### config.mk
export PLATFORM = asap7
export DESIGN_NAME = hazard_stall_controller_flat
export DESIGN_NICKNAME = d
export VERILOG_FILES = /design/src/rtl/hazard_pkg.sv /design/src/rtl/hazard_stall_controller_if.sv /design/src/rtl/hazard_detect.sv /design/src/rtl/hazard_stall_controller.sv /design/src/flat_wrapper.sv
export SDC_FILE = /design/constraint.sdc
export NUM_CORES = 1
export LEC_CHECK = 0
export ABC_AREA = 1
export ABC_CLOCK_PERIOD_IN_PS = 330
export BUFFER_PORTS_ARGS = -buffer_cell BUFx3_ASAP7_75t_R
export CAP_MARGIN = 20
export CORE_UTILIZATION = 51
export CORNER = WC
export CTS_CLUSTER_DIAMETER = 40
export DETAILED_ROUTE_END_ITERATION = 8
export HOLD_SLACK_MARGIN = 8.0
export PLACE_DENSITY = 0.83
export SYNTH_ARGS = -nofsm -noshare
export SYNTH_HDL_FRONTEND = slang
export SYNTH_SLANG_ARGS = --single-unit
### constraint.sdc
# times in ps, capacitances in fF
create_clock -name clk -period 330 [get_ports clk]
set_input_delay 33 -clock clk [delete_from_list [all_inputs] [get_ports clk]]
set_output_delay 33 -clock clk [all_outputs]
set_load 5 [all_outputs]
### src/rtl/hazard_pkg.sv
// rtl/hazard_pkg.sv - shared types and constants for the pipeline hazard sequencer
package hazard_pkg;

    localparam int REG_ADDR_W = 5;

    // Canonical RISC-V NOP (addi x0,x0,0) loaded by the datapath on bubble/flush
    localparam logic [31:0] NOP_INSN = 32'h0000_0013;

    typedef enum logic [1:0] {
        ST_RUN     = 2'd0,
        ST_LDUSE   = 2'd1,
        ST_MEMWAIT = 2'd2,
        ST_FLUSH   = 2'd3
    } hz_state_t;

    typedef struct packed {
        logic pc_en;
        logic ifid_en;
        logic ifid_flush;
        logic idex_bubble;
        logic exmem_en;
    } hz_ctrl_t;

    localparam hz_ctrl_t CTRL_RUN    = hz_ctrl_t'(5'b11001);
    localparam hz_ctrl_t CTRL_STALL  = hz_ctrl_t'(5'b00011);
    localparam hz_ctrl_t CTRL_FREEZE = hz_ctrl_t'(5'b00000);
    localparam hz_ctrl_t CTRL_FLUSH  = hz_ctrl_t'(5'b11111);
    localparam hz_ctrl_t CTRL_RESET  = hz_ctrl_t'(5'b00111);

endpackage

### src/rtl/hazard_stall_controller_if.sv
// rtl/hazard_stall_controller_if.sv - ID/EX hazard inputs and pipeline control outputs
interface hazard_stall_controller_if #(
    parameter int CNT_W = 16
);
    import hazard_pkg::*;

    logic [REG_ADDR_W-1:0] id_rs1_a;
    logic [REG_ADDR_W-1:0] id_rs2_a;
    logic [REG_ADDR_W-1:0] id_rs1_b;
    logic [REG_ADDR_W-1:0] id_rs2_b;
    logic                  id_valid;
    logic [REG_ADDR_W-1:0] idex_rd1;
    logic [REG_ADDR_W-1:0] idex_rd2;
    logic                  idex_memrd1;
    logic                  idex_memrd2;
    logic                  br_taken;
    logic                  mem_busy;
    logic                  pc_en;
    logic                  ifid_en;
    logic                  ifid_flush;
    logic                  idex_bubble;
    logic                  exmem_en;
    logic [1:0]            state_o;
    logic [CNT_W-1:0]      stall_cnt;

    modport slave (
        input  id_rs1_a, id_rs2_a, id_rs1_b, id_rs2_b, id_valid,
        input  idex_rd1, idex_rd2, idex_memrd1, idex_memrd2,
        input  br_taken, mem_busy,
        output pc_en, ifid_en, ifid_flush, idex_bubble, exmem_en,
        output state_o, stall_cnt
    );

    modport master (
        output id_rs1_a, id_rs2_a, id_rs1_b, id_rs2_b, id_valid,
        output idex_rd1, idex_rd2, idex_memrd1, idex_memrd2,
        output br_taken, mem_busy,
        input  pc_en, ifid_en, ifid_flush, idex_bubble, exmem_en,
        input  state_o, stall_cnt
    );

endinterface

### src/rtl/hazard_detect.sv
// rtl/hazard_detect.sv - combinational load-use compare, 4 ID sources x 2 EX load destinations
module hazard_detect
    import hazard_pkg::*;
#(
    parameter int IGNORE_R0 = 0
) (
    input  logic [REG_ADDR_W-1:0] rs1_a,
    input  logic [REG_ADDR_W-1:0] rs2_a,
    input  logic [REG_ADDR_W-1:0] rs1_b,
    input  logic [REG_ADDR_W-1:0] rs2_b,
    input  logic                  valid,
    input  logic [REG_ADDR_W-1:0] rd1,
    input  logic [REG_ADDR_W-1:0] rd2,
    input  logic                  memrd1,
    input  logic                  memrd2,
    output logic                  ldu
);

    function automatic logic src_hit(input logic [REG_ADDR_W-1:0] src);
        logic hit;
        hit = (memrd1 && (src == rd1)) || (memrd2 && (src == rd2));
        if ((IGNORE_R0 != 0) && (src == '0)) begin
            hit = 1'b0;
        end
        return hit;
    endfunction

    always_comb begin
        ldu = valid && (src_hit(rs1_a) || src_hit(rs2_a) ||
                        src_hit(rs1_b) || src_hit(rs2_b));
    end

endmodule

### src/rtl/hazard_stall_controller.sv
// rtl/hazard_stall_controller.sv - stall/flush/freeze sequencer; HAZARD_STALL_CNT_EN adds a saturating stall counter
module hazard_stall_controller
    import hazard_pkg::*;
#(
    parameter int FLUSH_CYCLES = 1,
    parameter int IGNORE_R0    = 0,
    parameter int CNT_W        = 16
) (
    input  logic                      clk,
    input  logic                      rst,
    hazard_stall_controller_if.slave  hz
);

    // The branch cycle in RUN is the first flush cycle, so FLUSH holds for FLUSH_CYCLES-1 more
    localparam logic       GO_FLUSH   = (FLUSH_CYCLES > 1);
    localparam logic [1:0] FLUSH_LOAD = GO_FLUSH ? 2'(FLUSH_CYCLES - 2) : 2'd0;

    hz_state_t state, state_n;
    logic [1:0] fcnt, fcnt_n;
    hz_ctrl_t   ctrl;
    logic       ldu;

    hazard_detect #(.IGNORE_R0(IGNORE_R0)) u_detect (
        .rs1_a  (hz.id_rs1_a),
        .rs2_a  (hz.id_rs2_a),
        .rs1_b  (hz.id_rs1_b),
        .rs2_b  (hz.id_rs2_b),
        .valid  (hz.id_valid),
        .rd1    (hz.idex_rd1),
        .rd2    (hz.idex_rd2),
        .memrd1 (hz.idex_memrd1),
        .memrd2 (hz.idex_memrd2),
        .ldu    (ldu)
    );

    always_ff @(posedge clk) begin
        if (rst) begin
            state <= ST_RUN;
            fcnt  <= 2'd0;
        end else begin
            state <= state_n;
            fcnt  <= fcnt_n;
        end
    end

    always_comb begin
        state_n = state;
        fcnt_n  = fcnt;
        ctrl    = CTRL_RUN;
        case (state)
            ST_RUN, ST_LDUSE: begin
                state_n = ST_RUN;
                if (hz.mem_busy) begin
                    ctrl    = CTRL_FREEZE;
                    state_n = ST_MEMWAIT;
                end else if (hz.br_taken) begin
                    ctrl = CTRL_FLUSH;
                    if (GO_FLUSH) begin
                        state_n = ST_FLUSH;
                        fcnt_n  = FLUSH_LOAD;
                    end
                end else if (ldu) begin
                    ctrl    = CTRL_STALL;
                    state_n = ST_LDUSE;
                end
            end
            ST_MEMWAIT: begin
                ctrl = CTRL_FREEZE;
                if (!hz.mem_busy) begin
                    state_n = ST_RUN;
                end
            end
            ST_FLUSH: begin
                if (hz.mem_busy) begin
                    ctrl = CTRL_FREEZE;
                end else begin
                    ctrl = CTRL_FLUSH;
                    if (fcnt == 2'd0) begin
                        state_n = ST_RUN;
                    end else begin
                        fcnt_n = fcnt - 2'd1;
                    end
                end
            end
            default: state_n = ST_RUN;
        endcase
        if (rst) begin
            ctrl = CTRL_RESET;
        end
    end

    assign hz.pc_en       = ctrl.pc_en;
    assign hz.ifid_en     = ctrl.ifid_en;
    assign hz.ifid_flush  = ctrl.ifid_flush;
    assign hz.idex_bubble = ctrl.idex_bubble;
    assign hz.exmem_en    = ctrl.exmem_en;
    assign hz.state_o     = state;

`ifdef HAZARD_STALL_CNT_EN
    logic [CNT_W-1:0] cnt;

    always_ff @(posedge clk) begin
        if (rst) begin
            cnt <= '0;
        end else if (!ctrl.pc_en && (cnt != {CNT_W{1'b1}})) begin
            cnt <= cnt + 1'b1;
        end
    end

    assign hz.stall_cnt = cnt;
`else
    assign hz.stall_cnt = {CNT_W{1'b0}};
`endif

endmodule

### src/flat_wrapper.sv
// flat-port wrapper written by rule: the top's interface ports become plain ports
module hazard_stall_controller_flat import hazard_pkg::*;
#(
    parameter int FLUSH_CYCLES = 1,
    parameter int IGNORE_R0    = 0,
    parameter int CNT_W        = 16
)
  (clk, rst, hz_id_rs1_a, hz_id_rs2_a, hz_id_rs1_b, hz_id_rs2_b, hz_id_valid, hz_idex_rd1, hz_idex_rd2, hz_idex_memrd1, hz_idex_memrd2, hz_br_taken, hz_mem_busy, hz_pc_en, hz_ifid_en, hz_ifid_flush, hz_idex_bubble, hz_exmem_en, hz_state_o, hz_stall_cnt);
  hazard_stall_controller_if #(.CNT_W(CNT_W)) hz_i ();
  input  logic clk;
  input  logic rst;
  input wire logic [$bits(hz_i.id_rs1_a)-1:0] hz_id_rs1_a;
  input wire logic [$bits(hz_i.id_rs2_a)-1:0] hz_id_rs2_a;
  input wire logic [$bits(hz_i.id_rs1_b)-1:0] hz_id_rs1_b;
  input wire logic [$bits(hz_i.id_rs2_b)-1:0] hz_id_rs2_b;
  input wire logic [$bits(hz_i.id_valid)-1:0] hz_id_valid;
  input wire logic [$bits(hz_i.idex_rd1)-1:0] hz_idex_rd1;
  input wire logic [$bits(hz_i.idex_rd2)-1:0] hz_idex_rd2;
  input wire logic [$bits(hz_i.idex_memrd1)-1:0] hz_idex_memrd1;
  input wire logic [$bits(hz_i.idex_memrd2)-1:0] hz_idex_memrd2;
  input wire logic [$bits(hz_i.br_taken)-1:0] hz_br_taken;
  input wire logic [$bits(hz_i.mem_busy)-1:0] hz_mem_busy;
  output wire logic [$bits(hz_i.pc_en)-1:0] hz_pc_en;
  output wire logic [$bits(hz_i.ifid_en)-1:0] hz_ifid_en;
  output wire logic [$bits(hz_i.ifid_flush)-1:0] hz_ifid_flush;
  output wire logic [$bits(hz_i.idex_bubble)-1:0] hz_idex_bubble;
  output wire logic [$bits(hz_i.exmem_en)-1:0] hz_exmem_en;
  output wire logic [$bits(hz_i.state_o)-1:0] hz_state_o;
  output wire logic [$bits(hz_i.stall_cnt)-1:0] hz_stall_cnt;
  assign hz_i.id_rs1_a = hz_id_rs1_a;
  assign hz_i.id_rs2_a = hz_id_rs2_a;
  assign hz_i.id_rs1_b = hz_id_rs1_b;
  assign hz_i.id_rs2_b = hz_id_rs2_b;
  assign hz_i.id_valid = hz_id_valid;
  assign hz_i.idex_rd1 = hz_idex_rd1;
  assign hz_i.idex_rd2 = hz_idex_rd2;
  assign hz_i.idex_memrd1 = hz_idex_memrd1;
  assign hz_i.idex_memrd2 = hz_idex_memrd2;
  assign hz_i.br_taken = hz_br_taken;
  assign hz_i.mem_busy = hz_mem_busy;
  assign hz_pc_en = hz_i.pc_en;
  assign hz_ifid_en = hz_i.ifid_en;
  assign hz_ifid_flush = hz_i.ifid_flush;
  assign hz_idex_bubble = hz_i.idex_bubble;
  assign hz_exmem_en = hz_i.exmem_en;
  assign hz_state_o = hz_i.state_o;
  assign hz_stall_cnt = hz_i.stall_cnt;
  hazard_stall_controller #(.FLUSH_CYCLES(FLUSH_CYCLES), .IGNORE_R0(IGNORE_R0), .CNT_W(CNT_W)) u_core (.clk(clk), .rst(rst), .hz(hz_i));
endmodule
## Yosys cells after proc, flatten, opt, wreduce, memory -nomap -nowiden

Index checks and enable logic that the tools add are counted.

- Div/mod/pow operators: 0
- $add $sub $neg: 1
- Shift operators: 0
- Eq/ne operators: 14
- $mul: 0
- Muxes and demuxes: 13
- Bitwise logic cells: 2
- Order comparisons: 0
- Reduce and logical (&&, ||, !) cells: 21

Operators with widths:

| kind | count |
|---|---|
| equality test 5 bit | 8 |
| 2-to-1 mux 5 bit | 5 |
| case mux 5 bit (3 select lines) | 1 |
| 2-to-1 mux 2 bit | 5 |
| logical AND 1 bit | 9 |
| logical OR 1 bit | 7 |
| case mux 2 bit (3 select lines) | 1 |
| AND reduction 3 bit | 2 |
| equality test 2 bit, second input constant | 2 |
| logical NOT 2 bit | 2 |
| != test 2 bit, second input constant | 2 |
| equality test 2 x 1 -> 1 bit, second input constant | 1 |
| != test 2 x 1 -> 1 bit, second input constant | 1 |
| NOT 1 bit | 2 |
| OR reduction 2 bit | 1 |
| subtractor 2 x 1 -> 2 bit, second input constant | 1 |
| 2-to-1 mux 1 bit | 1 |

- Bits in latches: 0
- Memory bits (writable): 0
- Bits in registers: 4
- Output and inout bits: 23
- Word-level logic and storage cells: 53
- Memories: 0
- Bits in read-only memories: 0

## Depth between registers and ports, before layout

Gate-level depths: netlist of the first run.

- Word-level depth: 12
- Gate-level depth with buffers: 10
- Mapped depth without buffers: 9

## Cells and area by module

A second synthesis of the first run with hierarchy kept.

- Cells, all modules: 129
- Area total of the unflattened synthesis: 15.557 µm²

By module, submodules not included:

| module | sequential area each (µm²) | cells each | times used | area an instance (µm²) |
|---|---|---|---|---|
| hazard_detect | 0.000 | 72 | 1 | 9.842 |
| hazard_stall_controller | 1.166 | 57 | 1 | 5.715 |

## Worst setup path before layout of the first run

No wires, ideal clock.

- Path type: input to output
- Start point: input hz_idex_rd2[1]
- End point: output hz_pc_en
- Slack: -36.3 ps
- Required time: 297.0 ps
- Cell stages on the path: 10
- Arrival time: 333.3 ps
- Buffers on the path: 2
- Cell sequence: BUFx12f XNOR2x2 NAND3x1 NOR2x1 NOR2x1 AOI21x1 NOR2x1 OAI21x1 AOI21x1 BUFx2

- Word-level cells in the longest chain between the ends: 12

RTL lines:

| item | RTL line | RTL |
|---|---|---|
| start: declaration | flat_wrapper.sv:18 | `input wire logic [$bits(hz_i.idex_rd2)-1:0] hz_idex_rd2;` |
| equality test 5 bit | hazard_detect.sv:21 | `hit = (memrd1 && (src == rd1)) \|\| (memrd2 && (src == rd2));` |
| logical AND 1 bit | hazard_detect.sv:21 |  |
| logical OR 1 bit | hazard_detect.sv:21 |  |
| logical OR 1 bit (2 in a row) | hazard_detect.sv:29 | `ldu = valid && (src_hit(rs1_a) \|\| src_hit(rs2_a) \|\|` |
| logical OR 1 bit * | hazard_detect.sv:30 | `src_hit(rs1_b) \|\| src_hit(rs2_b));` |
| logical AND 1 bit * | hazard_detect.sv:29 |  |
| 2-to-1 mux 5 bit * | hazard_stall_controller.sv:62 | `end else if (ldu) begin` |
| 2-to-1 mux 5 bit * | hazard_stall_controller.sv:56 | `end else if (hz.br_taken) begin` |
| 2-to-1 mux 5 bit * | hazard_stall_controller.sv:53 | `if (hz.mem_busy) begin` |
| case mux 5 bit (3 select lines) * | hazard_stall_controller.sv:50 | `case (state)` |
| 2-to-1 mux 5 bit * | hazard_stall_controller.sv:87 | `if (rst) begin` |
| end: declaration | flat_wrapper.sv:23 | `output wire logic [$bits(hz_i.pc_en)-1:0] hz_pc_en;` |

Every way passes the cells marked *; elsewhere a longest branch is shown, timed or not.

## Worst setup path in the final report of the first run

- Start point: register u_core.state[0], in the netlist u_core.hz.state_o[0]
- End point: output hz_idex_bubble

- Word-level cells in the longest chain between the ends: 4

RTL lines:

| item | RTL line | RTL |
|---|---|---|
| start: declaration | hazard_stall_controller.sv:18 | `hz_state_t state, state_n;` |
| start signal: assignment | hazard_stall_controller.sv:41 | `state <= state_n;` |
| equality test 2 x 1 -> 1 bit / logical NOT 2 bit (equally long branches) | hazard_stall_controller.sv:50 |  |
| OR reduction 2 bit | hazard_stall_controller.sv:50 |  |
| case mux 5 bit (3 select lines) * | hazard_stall_controller.sv:50 |  |
| 2-to-1 mux 5 bit * | hazard_stall_controller.sv:87 |  |
| end: declaration | flat_wrapper.sv:26 | `output wire logic [$bits(hz_i.idex_bubble)-1:0] hz_idex_bubble;` |

Marked as above.

==> results_dict.tcl, run 1 <==
set metrics [dict create \
    cts.htree.levels 1 \
    nets 255 \
    gp_congestion 0.503 \
    worstPathArrival_ps 308 \
    slowest_stage "DFFHQNx1" \
    yosysWarningCount 1 \
    synthCells 162 \
    rsz0062_at_grt "true" \
    worstMarginPinSlew_ps 49.4 \
    ant_nets 0 \
    dpl_cell_area_um2 24.2 \
    via_per_inst 5.19 \
    cts_root_buffer "BUFx2" \
    grt_overflow_total 0 \
    max_slew_margin_pct 84.6 \
    setup-tns-final_ps -48.2 \
    clkPwrFrac_pct 11.9 \
    p_switching_uw 38.5 \
    clock_path_buffers 2 \
    cts_tree "built" \
    crit_path_start_kind "flop" \
    firstDrtPassIters 3 \
    holdCritPathClass "in -> reg" \
    finalCritPeriodShare_pct 103 \
    grt_pass1_vias 1465 \
    cp_cell_sequence "NOR2x1 -> AND2x2 -> NOR2x1 -> OA21x2 -> NAND2x1 -> BUFx3" \
    drv_slew 0 \
    final_cell_mix "22 x BUFx3, 20 x NOR2x1, 20 x NAND2x1, 20 x XNOR2x2, 16 x TIELOx1" \
    skew_ps 2.02 \
    fp.dieH_um 8.21 \
    pwr-share-seq_pct 12.4 \
    violations "setup timing" \
    slowest_delay_ps 83 \
    io_buffers 43 \
    synth_cell_types 23 \
    critical_path_required_ps 297 \
    critPathMostFrequentCell "NOR2x1" \
    cts_buffers 3 \
    dp.cells 250 \
    finalCriticalPeriod_ps 341 \
    max_cap_viol_count 0 \
    avgSynthCellArea_um2 0.121 \
    crit_type "reg -> out" \
    grt_pass1_wl_um 659 \
    post-place-ws_ps -30.7 \
    final_hold_viol_count 0 \
    holdWs_ps 8.49 \
    grt_max_degree 8 \
    p_per_area_nw_per_um2 3420 \
    holdBufCountCts 0 \
    synth_top_cell_by_area "XNOR2x2" \
    insertion_delay_ps 49 \
    setup_viol 5 \
    power_frac_comb_pct 75.7 \
    endpoint_kind "output pin" \
    status "finished with violations" \
    drive_gt1_share_pct 46.8 \
    ys_seq_area_share_pct 5.94 \
    hpwlAfterDp_um 334 \
    drt_iter0_markers 6 \
    worst_slack_ps -11.4 \
    p_leak_nw 326 \
    synth_top_area_share_pct 16.3 \
    ff2ff_path_depth 8 \
    vdd_drop_max_v 0.000981 \
    antenna_cells 0 \
    fp-row-count 22 \
    cp_max_fo 3 \
    postLayoutCoreUtil_pct 75.6 \
    ys_top_cells_by_area "XNOR2x2 16%, XNOR2x1 12%, NOR2x1 9.8%" \
    p_sw_share_pct 40.7 \
    ios 60 \
    p_int_uw 55.7 \
    wl_um 397 \
    clock_sinks 4 \
    dieWidth_um 8.21 \
    clk_pin_slew_ps 14 \
    mostFrequentLayoutCell "BUFx3" \
    final_cell_count_no_fill 260 \
    wl_per_cell_um 1.53 \
    die_area_um2 67.3 \
    areaGrowthSynthToFinish_pct 40.8 \
    vias 1350 \
    core-area_um2 36.6 \
    final_cell_area_um2 27.6 \
    min_path_cells 2 \
    total_power_uw 94.6 \
    syn_area_um2 19.6 \
    max_freq_mhz 2930 \
    initial_utilization_pct 53.7 \
    track_usage_pct 7.62 \
    ys_seq_elements 4 \
    drc 0 \
]
## worst paths after layout
kind / from / end / slack, ps
setup / recovery: u_core.hz.state_o[0] / hz_idex_bubble / -11
hold / removal: rst / u_core.hz.state_o[0] / 8
setup reg to reg: u_core.hz.state_o[1] / u_core.hz.state_o[0] / 33
hold reg to reg: u_core.fcnt[1] / u_core.fcnt[1] / 86
## power by group through the flow
stage	clock network [mW]	registers, mW	logic [mW]
floorplan	0	0.0119	0.0478
global placement	0	0.0119	0.0611
detailed placement	0	0.0120	0.0620
CTS	0.0112	0.0117	0.0707
global route	0.0118	0.0117	0.0741
finish	0.0113	0.0117	0.0715
## sequential cells by signal, indices dropped and copies added (netlist names)
signal / flops
u_core.fcnt: 2
u_core.hz.state_o: 2
## Yosys cell counts, drive strengths merged
cell type,number
OA21,1
OA211,1
NOR3,5
INV,14
AOI21,4
OAI22,1
NOR2,22
AND2,3
DFFHQN,4
TIELO,1
AND3,1
BUF,21
NAND2,21
OAI21,4
XOR2,16
AO21,1
NAND3,8
XNOR2,34
## worst max-delay path, delay by kind of cell, from the launching register on
family	cells	cell delay, ps
AOI/OAI and AO/OA	1	38
DFF	1	83
and+or+nand+nor	4	102
buffers and inverters	1	35
## final cells by class
class	instances	area, µm²
Tap cell	44	1.28
Tie cell	16	0.700
Sequential cell	4	1.17
Clock buffer	3	0.219
Multi-Input combinational cell	122	16.3
Inverter	14	0.642
Timing Repair Buffer	57	7.38
Fill cell	166	8.92
## repair_timing
item / in CTS / in global routing
resized for setup: 61 / 1
pin swaps: 69 / 14
setup endpoints to repair: 4 / 5
setup buffers: 6 / 1
## metal layers
layer  wire length (µm)  up-vias  share of wire (%)  GRT usage, %
M1                    -      543                  -             -
M2                  131      697                 33          14.4
M3                  204       82                 51          17.4
M4                   33       28                8.3          1.90
M5                   28        0                7.1          3.03
M6                    0        0                  0             0
M7                    0        -                  0             0
## cell families (layout without fill, tap and decap cells)
family / count (synthesis) / after routing / synth area share (%)
AO/OA/AOI/OAI: 12 / 12 / 7.05
XOR/XNOR: 50 / 50 / 42.3
buffers and inverters: 35 / 74 / 12.2
flip-flops: 4 / 4 / 5.94
other: 1 / 16 / 0.223
AND/OR/NAND/NOR: 60 / 60 / 32.2
Power figures use the tool's default switching activity.
==> inputs of run 2 (changes only) <==
--- a/config.mk
+++ b/config.mk
@@ -15,6 +15,8 @@
 export DETAILED_ROUTE_END_ITERATION = 8
 export HOLD_SLACK_MARGIN = 8.0
 export PLACE_DENSITY = 0.83
+export REMOVE_ABC_BUFFERS = 1
+export SLEW_MARGIN = 20
 export SYNTH_ARGS = -nofsm -noshare
 export SYNTH_HDL_FRONTEND = slang
 export SYNTH_SLANG_ARGS = --single-unit
==> run 2 against run 1 <==
Against the previous run:
- the flow still finishes with violations (setup timing)
- die area unchanged
- combinational power about the same
- core utilization up 0.24 points
- total power up 0.24%
- critical path depth up 5
- clock power up 5%
- register-to-register slack worse by 9 ps
- via count down 0.81%
- critical path type is now in -> out
- highest routed layer unchanged
==> results_dict.tcl, run 2 (same netlist as run 1, synthesis figures left out) <==
set metrics [dict create \
    final_cell_area_um2 27.7 \
    critPathTopFamily "simple AND/OR/NAND/NOR gates" \
    pwr-share-seq_pct 12.3 \
    cts.htree.levels 1 \
    worst_slack_ps -13.3 \
    cp_max_fo 5 \
    drt_iter0_markers 8 \
    grt_pass1_wl_um 650 \
    die_area_um2 67.3 \
    finalCritPeriodShare_pct 104 \
    fillers 167 \
    gp_congestion 0.497 \
    slowest_stage "XOR2x2" \
    nets 254 \
    worstMarginPinSlew_ps 51.5 \
    grt_max_degree 8 \
    dpl_cell_area_um2 24.0 \
    core-area_um2 36.6 \
    clock_sinks 4 \
    drv_slew 0 \
    p_per_area_nw_per_um2 3420 \
    critPathMostFrequentCell "NOR2x1" \
    hpwlAfterDp_um 344 \
    fp-row-count 22 \
    crit_type "in -> out" \
    wl_um 408 \
    clkPwrFrac_pct 12.6 \
    via_per_inst 5.17 \
    status "finished with violations" \
    critical_path_required_ps 297 \
    track_usage_pct 7.63 \
    ff2ff_path_depth 8 \
    min_path_cells 3 \
    max_freq_mhz 2910 \
    r2r_start "u_core.hz.state_o[1]" \
    endpoint_kind "output pin" \
    setup_viol 5 \
    violations "setup timing" \
    slowest_delay_ps 49 \
    cts_root_buffer "BUFx2" \
    rsz0062_at_grt "true" \
    ant_nets 0 \
    max_slew_margin_pct 83.9 \
    final_hold_viol_count 0 \
    post-place-ws_ps -26.1 \
    crit_path_start_kind "input port" \
    critPathBufInv 3 \
    antenna_cells 0 \
    grt_overflow_total 0 \
    worstPathArrival_ps 310 \
    skew_ps 2.65 \
    cp_cell_sequence "BUFx12f -> XOR2x2 -> NOR2x1 -> INVx1 -> NOR2x1 -> NOR2x1 -> AOI21x1 -> NOR2x1 -> OAI21x1 -> AOI21x1 -> BUFx3" \
    final_cell_mix "21 x NOR2x1, 21 x BUFx3, 20 x NAND2x1, 20 x XNOR2x2, 16 x TIELOx1" \
    cts_buffers 3 \
    min_from "rst" \
    finalCriticalPeriod_ps 343 \
    wl_per_cell_um 1.58 \
    ios 60 \
    io_buffers 43 \
    clk_pin_slew_ps 17 \
    areaGrowthSynthToFinish_pct 41.2 \
    holdCritPathClass "in -> reg" \
    p_int_uw 55.4 \
    r2r_setup_slack_ps 24 \
    power_frac_comb_pct 75.1 \
    vdd_drop_max_v 0.00148 \
    ff_latch_area_um2 1.17 \
    vias 1339 \
    max_cap_viol_count 0 \
    p_switching_uw 39.1 \
    fp.dieH_um 8.21 \
    min_to "u_core.hz.state_o[0]" \
    multi_input_comb_area_um2 16.3 \
    p_leak_nw 328 \
    insertion_delay_ps 51 \
    drive_gt1_share_pct 46.0 \
    firstDrtPassIters 2 \
    cts_tree "built" \
    rr_endpoint "u_core.hz.state_o[0]" \
    grt_pass1_vias 1451 \
    clock_path_buffers 2 \
    initial_utilization_pct 53.7 \
    drc 0 \
    p_sw_share_pct 41.2 \
    dieWidth_um 8.21 \
]
## run 2: cell count changes in the layout (fill, tap and decap cells not counted), sizes merged
cell	previous run	this run
BUF	60	59
## run 2: worst register-to-register path, delay by kind of cell, from the launching register on
family / cells / stage delay (ps)
AO/OA/AOI/OAI: 1 / 16
buffers and inverters: 5 / 146
flip-flops: 1 / 81
AND/OR/NAND/NOR: 2 / 43
## run 2: how the worst max path moves through the flow
stage                               from              to  slack (ps)  depth (start not counted)
final                     hz_idex_rd2[2]        hz_pc_en         -13                         11
after global routing      hz_idex_rd2[2]      hz_ifid_en         -20                         11
after CTS                 hz_idex_rd1[1]  hz_idex_bubble         -12                         11
after detailed placement  hz_idex_rd1[1]        hz_pc_en         -26                         10
after global placement    hz_idex_rd2[2]      hz_ifid_en         -23                         11
after floorplan           hz_idex_rd2[2]      hz_ifid_en           8                          9
## run 2: what timing repair did
action / in CTS / in global routing
pin swaps: 48 / 30
endpoints found under the hold margin: 1 / 0
hold buffers: 1 / 0
setup buffers: 6 / 1
endpoints found under the setup margin: 4 / 5
resized for setup: 53 / 8
## run 2: cell type report
type / instances / area share (%)
tie: 16 / 2.52
multi-input combinational: 122 / 58.7
tap: 44 / 4.63
clock buffer: 3 / 0.789
sequential: 4 / 4.21
timing repair buffer: 56 / 26.9
inverter: 14 / 2.26
## run 2: power by group through the flow
stage | Clock [mW] | Sequential (mW) | Combinational [mW]
6_report | 0.0119 | 0.0117 | 0.0712
4_1_cts | 0.0116 | 0.0117 | 0.0698
3_3_place_gp | 0 | 0.0119 | 0.0610
3_5_place_dp | 0 | 0.0120 | 0.0618
5_1_grt | 0.0126 | 0.0117 | 0.0736
2_1_floorplan | 0 | 0.0119 | 0.0426
## run 2: per-stage QoR
step	total power, mW	hold WS [ps]	std cells	util, %	TNS (ps)
after floorplan	0.0546	27.2	156	-	0
after global placement	0.0729	61.1	248	65.6	-64.2
after detailed placement	0.0737	61.2	248	65.6	-76.7
after CTS	0.0931	29.5	258	74.8	-37.4
after global routing	0.0979	28.6	259	75.8	-80.2
final	0.0948	27.8	259	75.8	-45.1
## run 2: routing by layer
metal	GRT usage [%]	wire [µm]
M2	13.5	121
M3	17.8	220
M4	2.58	40
M5	2.96	26
M6	0	0
M7	0	0
